`src/rtl/a1_stim_pkg.sv`:
```
// Shared types and constants for the a1 stimulus sequencer.
package a1_stim_pkg;

  localparam int unsigned NSTEP = 8;
  localparam logic [2:0]  LAST_IDX = 3'(NSTEP - 1);

  typedef enum logic [1:0] {
    ST_IDLE = 2'd0,
    ST_RUN  = 2'd1,
    ST_HOLD = 2'd2,
    ST_DONE = 2'd3
  } state_e;

  // {A1,A0} per step, step 0 in the least significant pair.
  localparam logic [2*NSTEP-1:0] PATTERN = {
    2'b01, 2'b11, 2'b10, 2'b11, 2'b00, 2'b10, 2'b01, 2'b00
  };

  function automatic logic [1:0] step_pattern(input logic [2:0] idx);
    return PATTERN[{idx, 1'b0} +: 2];
  endfunction

endpackage

```
`src/rtl/a1_edge_det.sv`:
```
// Registers a level input once and flags its rising edge for one cycle.
module a1_edge_det (
  input  logic i_clk,
  input  logic i_rst,
  input  logic i_d,
  output logic o_rise
);

  logic r_q;
  logic r_prev;

  always_ff @(posedge i_clk or posedge i_rst) begin
    if (i_rst) begin
      r_q    <= 1'b0;
      r_prev <= 1'b0;
    end else begin
      r_q    <= i_d;
      r_prev <= r_q;
    end
  end

  assign o_rise = r_q & ~r_prev;

endmodule

```
`src/rtl/a1_stim_seq.sv`:
```
// Steps a1's A0/A1/A2 through the 8-entry board pattern, DIV cycles per step,
// with run / pause / single-step / optional looping control.
module a1_stim_seq
  import a1_stim_pkg::*;
#(
  parameter int unsigned DIV  = 50000000,
  parameter bit          LOOP = 1'b0
) (
  input  logic       CLK,
  input  logic       RST,
  input  logic       START,
  input  logic       PAUSE,
  input  logic       STEP,
  output logic       A0,
  output logic       A1,
  output logic       A2,
  output logic [2:0] IDX,
  output logic       BUSY,
  output logic       DONE
);

  localparam int unsigned DW = (DIV > 1) ? $clog2(DIV) : 1;
  localparam logic [DW-1:0] DIV_LAST = DW'(DIV - 1);

  state_e          r_state;
  state_e          w_state_nxt;
  logic [2:0]      r_idx;
  logic [2:0]      w_idx_nxt;
  logic [DW-1:0]   r_div;
  logic [DW-1:0]   w_div_nxt;
  logic [1:0]      r_ab;
  logic [1:0]      w_ab_nxt;
  logic            r_a2;
  logic            w_a2_nxt;
  logic            r_busy;
  logic            w_busy_nxt;
  logic            r_done;
  logic            w_done_nxt;
  logic            w_start;
  logic            w_step;
  logic            w_tick;
  logic            w_adv;

  a1_edge_det u_start_edge (
    .i_clk  (CLK),
    .i_rst  (RST),
    .i_d    (START),
    .o_rise (w_start)
  );

  a1_edge_det u_step_edge (
    .i_clk  (CLK),
    .i_rst  (RST),
    .i_d    (STEP),
    .o_rise (w_step)
  );

  assign w_tick = (r_div == DIV_LAST);

  always_ff @(posedge CLK or posedge RST) begin
    if (RST) begin
      r_state <= ST_IDLE;
      r_idx   <= '0;
      r_div   <= '0;
      r_ab    <= '0;
      r_a2    <= 1'b0;
      r_busy  <= 1'b0;
      r_done  <= 1'b0;
    end else begin
      r_state <= w_state_nxt;
      r_idx   <= w_idx_nxt;
      r_div   <= w_div_nxt;
      r_ab    <= w_ab_nxt;
      r_a2    <= w_a2_nxt;
      r_busy  <= w_busy_nxt;
      r_done  <= w_done_nxt;
    end
  end

  // PAUSE is tested before the tick, so a coincident tick is dropped and the
  // divider stays parked at DIV-1 until the sequence resumes.
  always_comb begin
    w_state_nxt = r_state;
    w_idx_nxt   = r_idx;
    w_div_nxt   = r_div;
    w_adv       = 1'b0;
    case (r_state)
      ST_RUN: begin
        if (w_start) begin
          w_state_nxt = PAUSE ? ST_HOLD : ST_RUN;
          w_idx_nxt   = '0;
          w_div_nxt   = '0;
        end else if (PAUSE) begin
          w_state_nxt = ST_HOLD;
        end else if (w_tick) begin
          w_adv = 1'b1;
        end else begin
          w_div_nxt = r_div + 1'b1;
        end
      end
      ST_HOLD: begin
        if (w_start) begin
          w_state_nxt = PAUSE ? ST_HOLD : ST_RUN;
          w_idx_nxt   = '0;
          w_div_nxt   = '0;
        end else if (!PAUSE) begin
          w_state_nxt = ST_RUN;
        end else if (w_step) begin
          w_adv = 1'b1;
        end
      end
      default: begin
        if (w_start) begin
          w_state_nxt = ST_RUN;
          w_idx_nxt   = '0;
          w_div_nxt   = '0;
        end
      end
    endcase

    if (w_adv) begin
      w_div_nxt = '0;
      if (r_idx != LAST_IDX) begin
        w_idx_nxt = r_idx + 3'd1;
      end else if (LOOP) begin
        w_idx_nxt = '0;
      end else begin
        w_state_nxt = ST_DONE;
      end
    end
  end

  // Outputs are decoded from the next state so they register alongside IDX.
  always_comb begin
    w_ab_nxt   = '0;
    w_a2_nxt   = 1'b0;
    w_busy_nxt = 1'b0;
    w_done_nxt = 1'b0;
    case (w_state_nxt)
      ST_RUN, ST_HOLD: begin
        w_ab_nxt   = step_pattern(w_idx_nxt);
        w_a2_nxt   = w_idx_nxt[0];
        w_busy_nxt = 1'b1;
      end
      ST_DONE: begin
        w_ab_nxt   = step_pattern(w_idx_nxt);
        w_a2_nxt   = w_idx_nxt[0];
        w_done_nxt = 1'b1;
      end
      default: ;
    endcase
  end

  assign A0   = r_ab[0];
  assign A1   = r_ab[1];
  assign A2   = r_a2;
  assign IDX  = r_idx;
  assign BUSY = r_busy;
  assign DONE = r_done;

endmodule

```
`config.mk`:
```
export PLATFORM = ihp-sg13g2
export DESIGN_NAME = a1_stim_seq
export DESIGN_NICKNAME = d
export VERILOG_FILES = /design/src/rtl/a1_stim_pkg.sv /design/src/rtl/a1_edge_det.sv /design/src/rtl/a1_stim_seq.sv
export SDC_FILE = /design/constraint.sdc
export NUM_CORES = 1
export LEC_CHECK = 0
export ABC_CLOCK_PERIOD_IN_PS = 1650
export BUFFER_PORTS_ARGS = -buffer_cell sg13g2_buf_2
export CAP_MARGIN = 20
export CORE_MARGIN = 25
export CORE_UTILIZATION = 50
export DETAILED_ROUTE_END_ITERATION = 8
export GPL_TIMING_DRIVEN = 0
export PLACE_DENSITY_LB_ADDON = 0.15
export REMOVE_ABC_BUFFERS = 1
export SYNTH_ARGS = -nofsm -noshare
export SYNTH_HDL_FRONTEND = slang
export SYNTH_HIERARCHICAL = 1
export SYNTH_SLANG_ARGS = --single-unit
```
`constraint.sdc`:
```
create_clock -name CLK -period 1.65 [get_ports CLK]
set_input_delay 0.2475 -clock CLK [delete_from_list [all_inputs] [get_ports CLK]]
set_output_delay 0.2475 -clock CLK [all_outputs]
set_load 0.01 [all_outputs]
```
==> results of run 1 <==
[power by group through the flow]
| stage | Combinational, uW | Sequential, uW | Clock [uW] |
|---|---|---|---|
| after global routing | 314 | 1450 | 451 |
| after floorplan | 157 | 1480 | 0 |
| final | 282 | 1450 | 401 |
| after global placement | 223 | 1490 | 0 |
| after detailed placement | 273 | 1470 | 0 |
| after CTS | 274 | 1450 | 414 |
[sequential cells by signal, indices dropped and copies added (netlist names)]
register	cells
r_div	26
IDX	3
r_ab	2
r_state	2
A2	1
BUSY	1
DONE	1
u_start_edge/r_prev	1
u_start_edge/r_q	1
u_step_edge/r_prev	1
u_step_edge/r_q	1
[stage by stage]
step	std cells	hold WS (ps)	setup WS [ps]	total power (uW)
after floorplan	208	192	324	1640
after global placement	220	198	-42.0	1710
after detailed placement	232	202	21.6	1740
after CTS	241	99.7	0.559	2140
after global routing	245	86.7	14.8	2220
final	245	107	134	2130
[cell families (layout without fill, tap and decap cells)]
family                 Yosys count  count (layout)  synth area share
flip-flops                      40              40             0.522
buffers and inverters           21              49            0.0474
AND/OR/NAND/NOR                113             113             0.286
multiplexers                     1               1           0.00484
AO/OA/AOI/OAI                   18              18            0.0464
XOR/XNOR                        24              24            0.0928
[cell usage after synthesis (all sizes together), types with 4 or more instances]
cell,count,share of area
nand3,11,0.027
a21oi,5,0.012
nand4,5,0.015
dfrbpq,40,0.52
and2,7,0.017
and3,6,0.020
buf,9,0.030
xor2,13,0.050
nor2b,7,0.019
nand2,14,0.027
and4,5,0.020
nor3,12,0.031
o21ai,10,0.024
nor4,4,0.017
or2,5,0.013
inv,12,0.017
xnor2,11,0.043
nor2,30,0.058
[layer usage]
metal / vias to the layer above / GRT usage / wire length (um) / share of wire
Metal1: 818 / - / - / -
Metal2: 707 / 0.119 / 3210 / 0.55
Metal3: 30 / 0.0651 / 2450 / 0.42
Metal4: 0 / 0.00101 / 140 / 0.024
Metal5: - / 0 / 0 / 0
[repair_timing]
item,CTS,global route
setup buffers,0,4
setup endpoints to repair,0,15
resized for setup,0,4
[cell type report]
type                       count  share of cell area
sequential                    40               0.489
multi-input combinational    156               0.404
clock buffer                   9              0.0326
timing repair buffer          28              0.0575
inverter                      12              0.0163
[worst max-delay path, stage by stage (launching register included)]
cell and delay [ps]:
dfrbpq_1 220, nand4_1 250, or2_2 240, nor4_1 320, nand3b_1 170, xor2_1 120
nor2_1 70
[worst max-delay path by stage]
stage	from	end	slack [ps]	cells after the start
2_1_floorplan	PAUSE	r_div[17]	320	6
3_3_place_gp	PAUSE	r_div[17]	-40	7
3_5_place_dp	r_state[0]	r_div[15]	20	8
4_1_cts	r_state[0]	r_div[15]	0.6	8
5_1_grt	r_div[0]	BUSY	10	6
6_report	r_div[0]	r_div[23]	130	6
==> results.md, run 1 <==
- Vias in the first global route: 1498
- Status: complete, no violations
- Area of the multi-input gates: between 1500 and 2000 sq um
- Clock sinks: 40
- Main synth FF type: dfrbpq_1
- Htree depth: 3
- Commonest non-fill, non-tap cell in the layout: dfrbpq_1
- Register area: 1960 sq um
- # rows: 22
- Int Pwr: 1740 uW
- First-pass GRT wire length: a little over 9 mm
- Max-fanout violation count: 0
- Comb power frac: 0.132
- WHS Endpoint: u_start_edge/r_q
- Netlist cell types: 34
- Sw Pwr: 394 uW
- Antenna violations before repair: 0
- Die H: about 140 um
- Drt wl/cell: 23.6 um
- Critical Path End Type: flop
- Syn Std Cell Area: approximately 3800 sq um
- Period minus WS final: 1520 ps
- Total iterations of the first detailed-routing run: 4
- Clk pwr share: 0.188
- Die Width: between 100 and 150 um
- Area growth syn-to-layout: 6.72%
- Post-Syn Instances: 217
- Final worst-path cycle share: 0.919
- Routed Antenna Nets: 0
- Kind of critical path: flop to flop
- DRT Wirelength: 5.79 mm
- Share of layout cells above drive strength 1: 0.135
- CTS Hold Bufs: 0
- Vias post-DR: 1555
- Total gr overflow: 0
- Dpl hpwl: 4.33 mm
- Sw Share: 0.185
- Clock-pin slew on the worst setup and hold paths: 40 ps
- Die ar.: 18700 sq um
- Clock skew: 4.08 ps
- Setup Viol. Count Final: 0
- Relative slew slack: 0.869
- Vias per cell: 6.35
- Post-route cell area: 4000 sq um
- Fin util: 0.560
- Critical Path RT: about 1800 ps
- Max-Cap Viols: 0
- Max Fclk: 0.660 GHz
- Sequential fraction of the synthesis area: 0.522
- TNS Setup: 0 ps
- Number of diodes: 0
- Total power divided by cell area: 533 nW/um^2
- RSZ-0062 raised after global routing: false
- Hold Path Depth: 1
- Cell area after placement: roughly 3800 sq um
- DR iter-0 viols: between 100 and 150
- Port buffer count: 12
- CTS tree: built
- Filler cells: 405
- CTS Root Cell: buf_4
- Inserted Clock Buffers: 9
- Ys Warns: 5
- Reg2reg end: r_div[23]
- Leakage: ~0.21 uW
- Setup crit start kind: flop
- FF-to-FF path depth: 6
- Boundary Pins: 13
- Worst skew pair latency: 220 ps
- Maximum VDD drop: 3040 uV
- GPL Wtd Cong: 0.446
- Reg2reg setup slack: 130 ps
- Tapcells: 0
- GRT Total Usage: 0.0446
- R2r startpoint: r_div[0]
- Hold_sp: START
- Seq cells post-synth: 40
- Longest Clk Path Bufs: 2
- Crit Path Max Fanout: 6
- Largest net degree at the start of global routing: 9
- Final nets: 252
- CORE AREA: 7150 sq um
- Initial Util: 0.525
- HP Class: input pin to flop
- DRC violations left: 0
- Reg power frac: 0.680
- Most frequent cells in the layout: dfrbpq_1 (40), nor2_1 (30), buf_2 (15)
- Crit path DAT: between 1500 and 2000 ps
- Pins Over Slew Limit: 0
- Actual slew at the worst max-slew pin: ~330 ps
- Hold Violations, Final: 0
- Syn Area/Cell: around 17 sq um
Note: power is estimated with default switching activity, not from simulation.
==> run 2: changes to the inputs <==
Settings changed: CORE_MARGIN 25 to default, PLACE_DENSITY_LB_ADDON 0.15 to 0.05, SYNTH_HIERARCHICAL 1 to default.
==> run 2 against run 1 <==
Clock skew rose by 1.0 ps. Area after synthesis rose by 3.5%. Cell count rose by 7.8%. Largest cell class unchanged. Routed wire length rose by 11%. Via count rose by 14%. Design area rose by 3.1%. Clock-buffer cell count did not move. Setup slack improved by 7.0 ps. Die area fell by 19%. Combinational power rose by 20%.
==> results.md, run 2 <==
- Fin util: 0.565
- Crit Path Max Fanout: 8
- Filler cells: 413
- Largest register FFs: 26
- DRT Wirelength: 6.42 mm
- Htree depth: 3
- Family with the most delay on the worst path: simple AND/OR/NAND/NOR gates
- Vias per cell: 6.70
- Number of diodes: 0
- Worst skew pair latency: 220 ps
- Boundary Pins: 13
- CORE AREA: 7300 sq um
- Slowest stage cell, crit path: and4_1
- Clock skew: 5.08 ps
- Largest reg by FF count: r_div
- Inserted Clock Buffers: 9
- Ys Warns: 1
- Kind of critical path: flop to flop
- Drt wl/cell: approximately 24 um
- Share of the synthesized area in the top cell type: 0.505
- Vias post-DR: 1768
- Die H: 123 um
- Post-Syn Instances: about 230
- CP peak stage delay: between 200 and 300 ps
- Main synth FF type: dfrbpq_1
- GRT Total Usage: 0.0610
- HP Class: input pin to flop
- Initial Util: 0.532
- Relative slew slack: 0.811
- Area contributors post-synth: dfrbpq_1 (50%), xor2_1 (5.6%), nor2_1 (4.7%)
- Dpl hpwl: 4.81 mm
- Antenna violations before repair: 0
- Max-Cap Viols: 0
- Routed Antenna Nets: 0
- Largest net degree at the start of global routing: 9
- Critical Path End Type: flop
- Critical Path RT: 1740 ps
- Crit path DAT: 1600 ps
- Netlist cell types: 31
- Status: complete, no violations
- Max-fanout violation count: 0
- Simple-Gate Fraction of Synth Area: 0.292
- Hold Violations, Final: 0
- Total power divided by cell area: 528 nW/um^2
- Total iterations of the first detailed-routing run: 4
- RSZ-0062 raised after global routing: false
- Clock-pin slew on the worst setup and hold paths: about 40 ps
- Post-synthesis compound-gate area fraction: 0.0864
- CTS Root Cell: buf_4
- Area growth syn-to-layout: 6.31%
- Longest Clk Path Bufs: 2
- Syn Area/Cell: 16.7 sq um
- Leakage: 0.214 uW
- DR iter-0 viols: 113
- Seq cells post-synth: 40
- First-pass GRT wire length: about 11 mm
- Buf/Inv on CP: 1
- TNS Setup: 0 ps
- Period minus WS final: 1510 ps
- Setup crit start kind: flop
- Top cells by count, synth: dfrbpq_1 (40), nor2_1 (25), nand2_1 (20), o21ai_1 (18)
- # rows: 22
- Xor/xnor share of the synthesized area: 0.0598
- Maximum VDD drop: 5290 uV
- Clock sinks: 40
- Register area: 1960 sq um
- Port buffer count: 12
- Total gr overflow: 0
- DRC violations left: 0
- Actual slew at the worst max-slew pin: 474 ps
- Syn Std Cell Area: 3880 sq um
- Area of the multi-input gates: 1720 sq um
- Sequential fraction of the synthesis area: 0.505
- GPL Wtd Cong: 0.457
- Tapcells: 0
- CTS tree: built
- Yosys top cell by area: dfrbpq_1
- Setup Viol. Count Final: 0
- Die Width: 123 um
- Largest family of logic cells by synthesized area: simple AND/OR/NAND/NOR gates
- CTS Hold Bufs: 0
- Mux cell area share after synthesis: 0.00514
- Share of layout cells above drive strength 1: 0.117
- Vias in the first global route: 1706
- Commonest non-fill, non-tap cell in the layout: dfrbpq_1
- Max Fclk: 0.663 GHz
- Most common cell in the netlist: dfrbpq_1
- Most frequent cells in the layout: dfrbpq_1 (40), nor2_1 (25), nand2_1 (20)
- Die ar.: 15200 sq um
- Pins Over Slew Limit: 0
- Cell mode on critical path: nand4_1
- Final worst-path cycle share: 0.914
- Final nets: about 270
- Crit-path cells: and4_1, nand4_1, or4_1, nand2_2, nand4_1, buf_4, o21ai_1
## run 2: cell types whose count changed after synthesis, moves of 4 or more
cell     before  now
nor2_1       30   25
nand2_1      14   20
nand4_1       5   14
and3_1        6    2
o21ai_1      10   18
xnor2_1      11    1
inv_1        12    7
a21oi_1       5   15
## run 2: power by group
group / total [uW] / switching, uW / internal, uW
clock network: 404 / 204 / 200
registers: 1440 / 32.8 / 1410
logic: 337 / 212 / 125
total: 2180 / 449 / 1730
## run 2: path summary, 6_finish.rpt
path	depth (start not counted)	slack (ps)	from	end
min reg2reg	0	230	u_start_edge.r_q	u_start_edge.r_prev
max	7	140	r_div[0]	r_state[0]
min	1	110	START	u_start_edge.r_q
min in group asynchronous	3	370	RST	r_div[7]
max in group asynchronous	5	720	RST	r_div[4]
max reg2reg	7	140	r_div[0]	r_state[0]
## run 2: worst register-to-register path, delay by kind of cell (launching register included)
| family | cells | stage delay (ps) |
|---|---|---|
| buf+inv | 1 | 110 |
| flops | 1 | 270 |
| simple gates | 5 | 910 |
| compound gates | 1 | 90 |
## run 2: routing by layer
layer | vias to the layer above | routed length [um] | track usage
Metal1 | 908 | - | -
Metal2 | 787 | 3300 | 0.157
Metal3 | 71 | 2800 | 0.0933
Metal4 | 2 | 322 | 0.00153
Metal5 | - | 1 | 0
## run 2: cells by family after synthesis
family / count (synthesis)
AOI/OAI and AO/OA: 36
buffers and inverters: 17
muxes: 1
DFF: 40
and+or+nand+nor: 122
xor gates and xnor gates: 16
## run 2: repair_timing
action	CTS	global route
pin swaps	1	2
gates resized for setup	0	2
setup buffers	1	2
setup endpoints to repair	10	14
## run 2: through the flow
stage	power, uW	hold WS [ps]	worst slack, ps	std cells	instance area [sq um]
finish	2180	110	141	264	4130
floorplan	1670	201	273	222	3720
global placement	1740	209	-109	234	3830
global route	2280	81.9	25.0	264	4130
detailed placement	1790	216	-212	252	3960
CTS	2190	99.1	48.0	262	4100
## run 2: area by class of cell
cell class / instances / share of cell area
Sequential cell: 40 / 0.475
Clock buffer: 9 / 0.0316
Multi-Input combinational cell: 175 / 0.417
Inverter: 7 / 0.00923
Timing Repair Buffer: 33 / 0.0677
==> run 3: changes to the inputs <==
Settings changed: PLACE_DENSITY from default to 0.8, PLACE_DENSITY_LB_ADDON 0.05 to default.
==> run 3 against run 2 <==
Die area stayed put. Via count grew 0.28%. Routed wire length decreased by 2.8%. First-iteration DRC count is 3.5% higher.
==> results.md, run 3 (synthesized netlist as in run 2, its figures left out) <==
- First-pass GRT wire length: 10.3 mm
- Pre-CTS WS: -221 ps
- Initial Util: 0.532
- Placed cells: between 200 and 300
- FF-to-FF path depth: 7
- Reg2reg end: r_state[0]
- CTS Root Cell: buf_4
- Commonest non-fill, non-tap cell in the layout: dfrbpq_1
- Vias post-DR: ~1800
- Status: complete, no violations
- Reg2reg setup slack: 130 ps
- Vias in the first global route: around 1700
- Setup ws final: around 130 ps
- # rows: 22
- Final nets: 270
- Total Power: about 2200 uW
- Inserted Clock Buffers: 9
- Routed Antenna Nets: 0
- Crit Path Max Fanout: 8
- Share of layout cells above drive strength 1: 0.122
- GRT Total Usage: 0.0587
- Area growth syn-to-layout: 6.03%
- Period minus WS final: ~1500 ps
- Largest reg by FF count: r_div
- Clk pwr share: 0.185
- Critical Path End Type: flop
- Max-fanout violation count: 0
- Setup crit start kind: flop
- CTS tree: built
- Clock sinks: 40
- Number of diodes: 0
- HP Class: input pin to flop
- Comb power frac: 0.153
- Pins Over Slew Limit: 0
- Die ar.: roughly 15000 sq um
- Clock-pin slew on the worst setup and hold paths: 40 ps
- Reg power frac: 0.661
- DRT Wirelength: 6.24 mm
- CORE AREA: 7300 sq um
- Htree depth: 3
- Total gr overflow: 0
- Actual slew at the worst max-slew pin: 464 ps
- Longest Clk Path Bufs: 2
- Hold Violations, Final: 0
- Sw Share: 0.204
- Most frequent cells in the layout: dfrbpq_1 (40), nor2_1 (25), nand2_1 (20)
- Maximum VDD drop: 5960 uV
- Total iterations of the first detailed-routing run: 5
- Antenna violations before repair: 0
- Int Pwr: 1730 uW
- Clock skew: 3.35 ps
- DR iter-0 viols: between 100 and 150
- Largest register FFs: 26
- Crit path DAT: about 1600 ps
- Tapcells: 0
- Post-route insts no fill: 263
- Leakage: roughly 0.22 uW
- Setup Viol. Count Final: 0
- Sw Pwr: 444 uW
- Die H: 123 um
- GR Util Metal2: 0.155
- Register area: 1960 sq um
- Global-route Metal3 utilization: 0.0887
- Hold_sp: START
- Critical Path RT: between 1500 and 2000 ps
- Worst skew pair latency: 220 ps
- Relative slew slack: 0.815
- CP endpoint: r_state[0]
- Max-Cap Viols: 0
- Drt wl/cell: ~24 um
- Worst Setup SP: r_div[0]
- Vias per cell: 6.74
- Grt peak-use layer: Metal2
- R2r startpoint: r_div[0]
- Port buffer count: 12
- Die Width: 123 um
- Area of the multi-input gates: 1720 sq um
- Max Fclk: 0.659 GHz
- CTS Hold Bufs: 0
- Metal4 Use GR: 0
- Dpl hpwl: roughly 4.5 mm
- Total power divided by cell area: 528 nW/um^2
- Boundary Pins: 13
- Final worst-path cycle share: 0.919
- Kind of critical path: flop to flop
- Filler cells: around 390
- GPL Wtd Cong: 0.458
- DRC violations left: 0
- Largest net degree at the start of global routing: 9
-- run 3: cell count changes in the layout (fill, tap and decap cells not counted) --
cell    change
and4_2      +1
buf_4       -1
buf_1       -1
and4_1      -1
buf_2       +1
-- run 3: how the worst min path moves through the flow --
stage                               end  depth (start not counted)  slack (ps)
global placement    u_start_edge.r_prev                          0         210
global route           u_start_edge.r_q                          1          90
finish                 u_start_edge.r_q                          1         110
floorplan           u_start_edge.r_prev                          0         200
detailed placement   u_step_edge.r_prev                          0         210
CTS                    u_start_edge.r_q                          1         100
-- run 3: critical path, cell delays in order (launching register included) --
cell and delay, ps:
dfrbpq_1 260, and4_2 270, nand4_1 120, or4_1 280, nand2_2 110, nand4_1 130
buf_4 120, o21ai_1 90
-- run 3: layout make-up --
cell class / instances / area share
clock buffer: 9 / 0.0317
sequential: 40 / 0.476
inverter: 7 / 0.00926
multi-input combinational: 175 / 0.418
timing repair buffer: 32 / 0.0648
-- run 3: power groups by stage --
stage	clock network, uW	logic, uW	registers [uW]
floorplan	0	188	1480
global placement	0	258	1480
detailed placement	0	327	1450
CTS	412	330	1440
global route	451	371	1440
finish	403	334	1440
-- run 3: layer usage --
layer,routed length (um),part of all wire
Metal5,0,0
Metal4,251,0.040
Metal2,3280,0.53
Metal3,2710,0.43
-- run 3: through the flow --
| step | TNS [ps] | area (sq um) | util | hold WS [ps] |
|---|---|---|---|---|
| 4_1_cts | 0 | 4090 | 0.560 | 104 |
| 5_1_grt | -24.6 | 4120 | 0.564 | 93.5 |
| 3_5_place_dp | -1790 | 3950 | 0.541 | 214 |
| 3_3_place_gp | -103 | 3830 | 0.524 | 208 |
| 6_report | 0 | 4120 | 0.564 | 114 |
| 2_1_floorplan | 0 | 3720 | - | 201 |
-- run 3: timing repair --
item / CTS / global route
gates resized for setup: 0 / 3
setup endpoints to repair: 13 / 9
pin swaps: 1 / 2
endpoints found under the hold margin: 0 / 0
setup buffers: 1 / 2
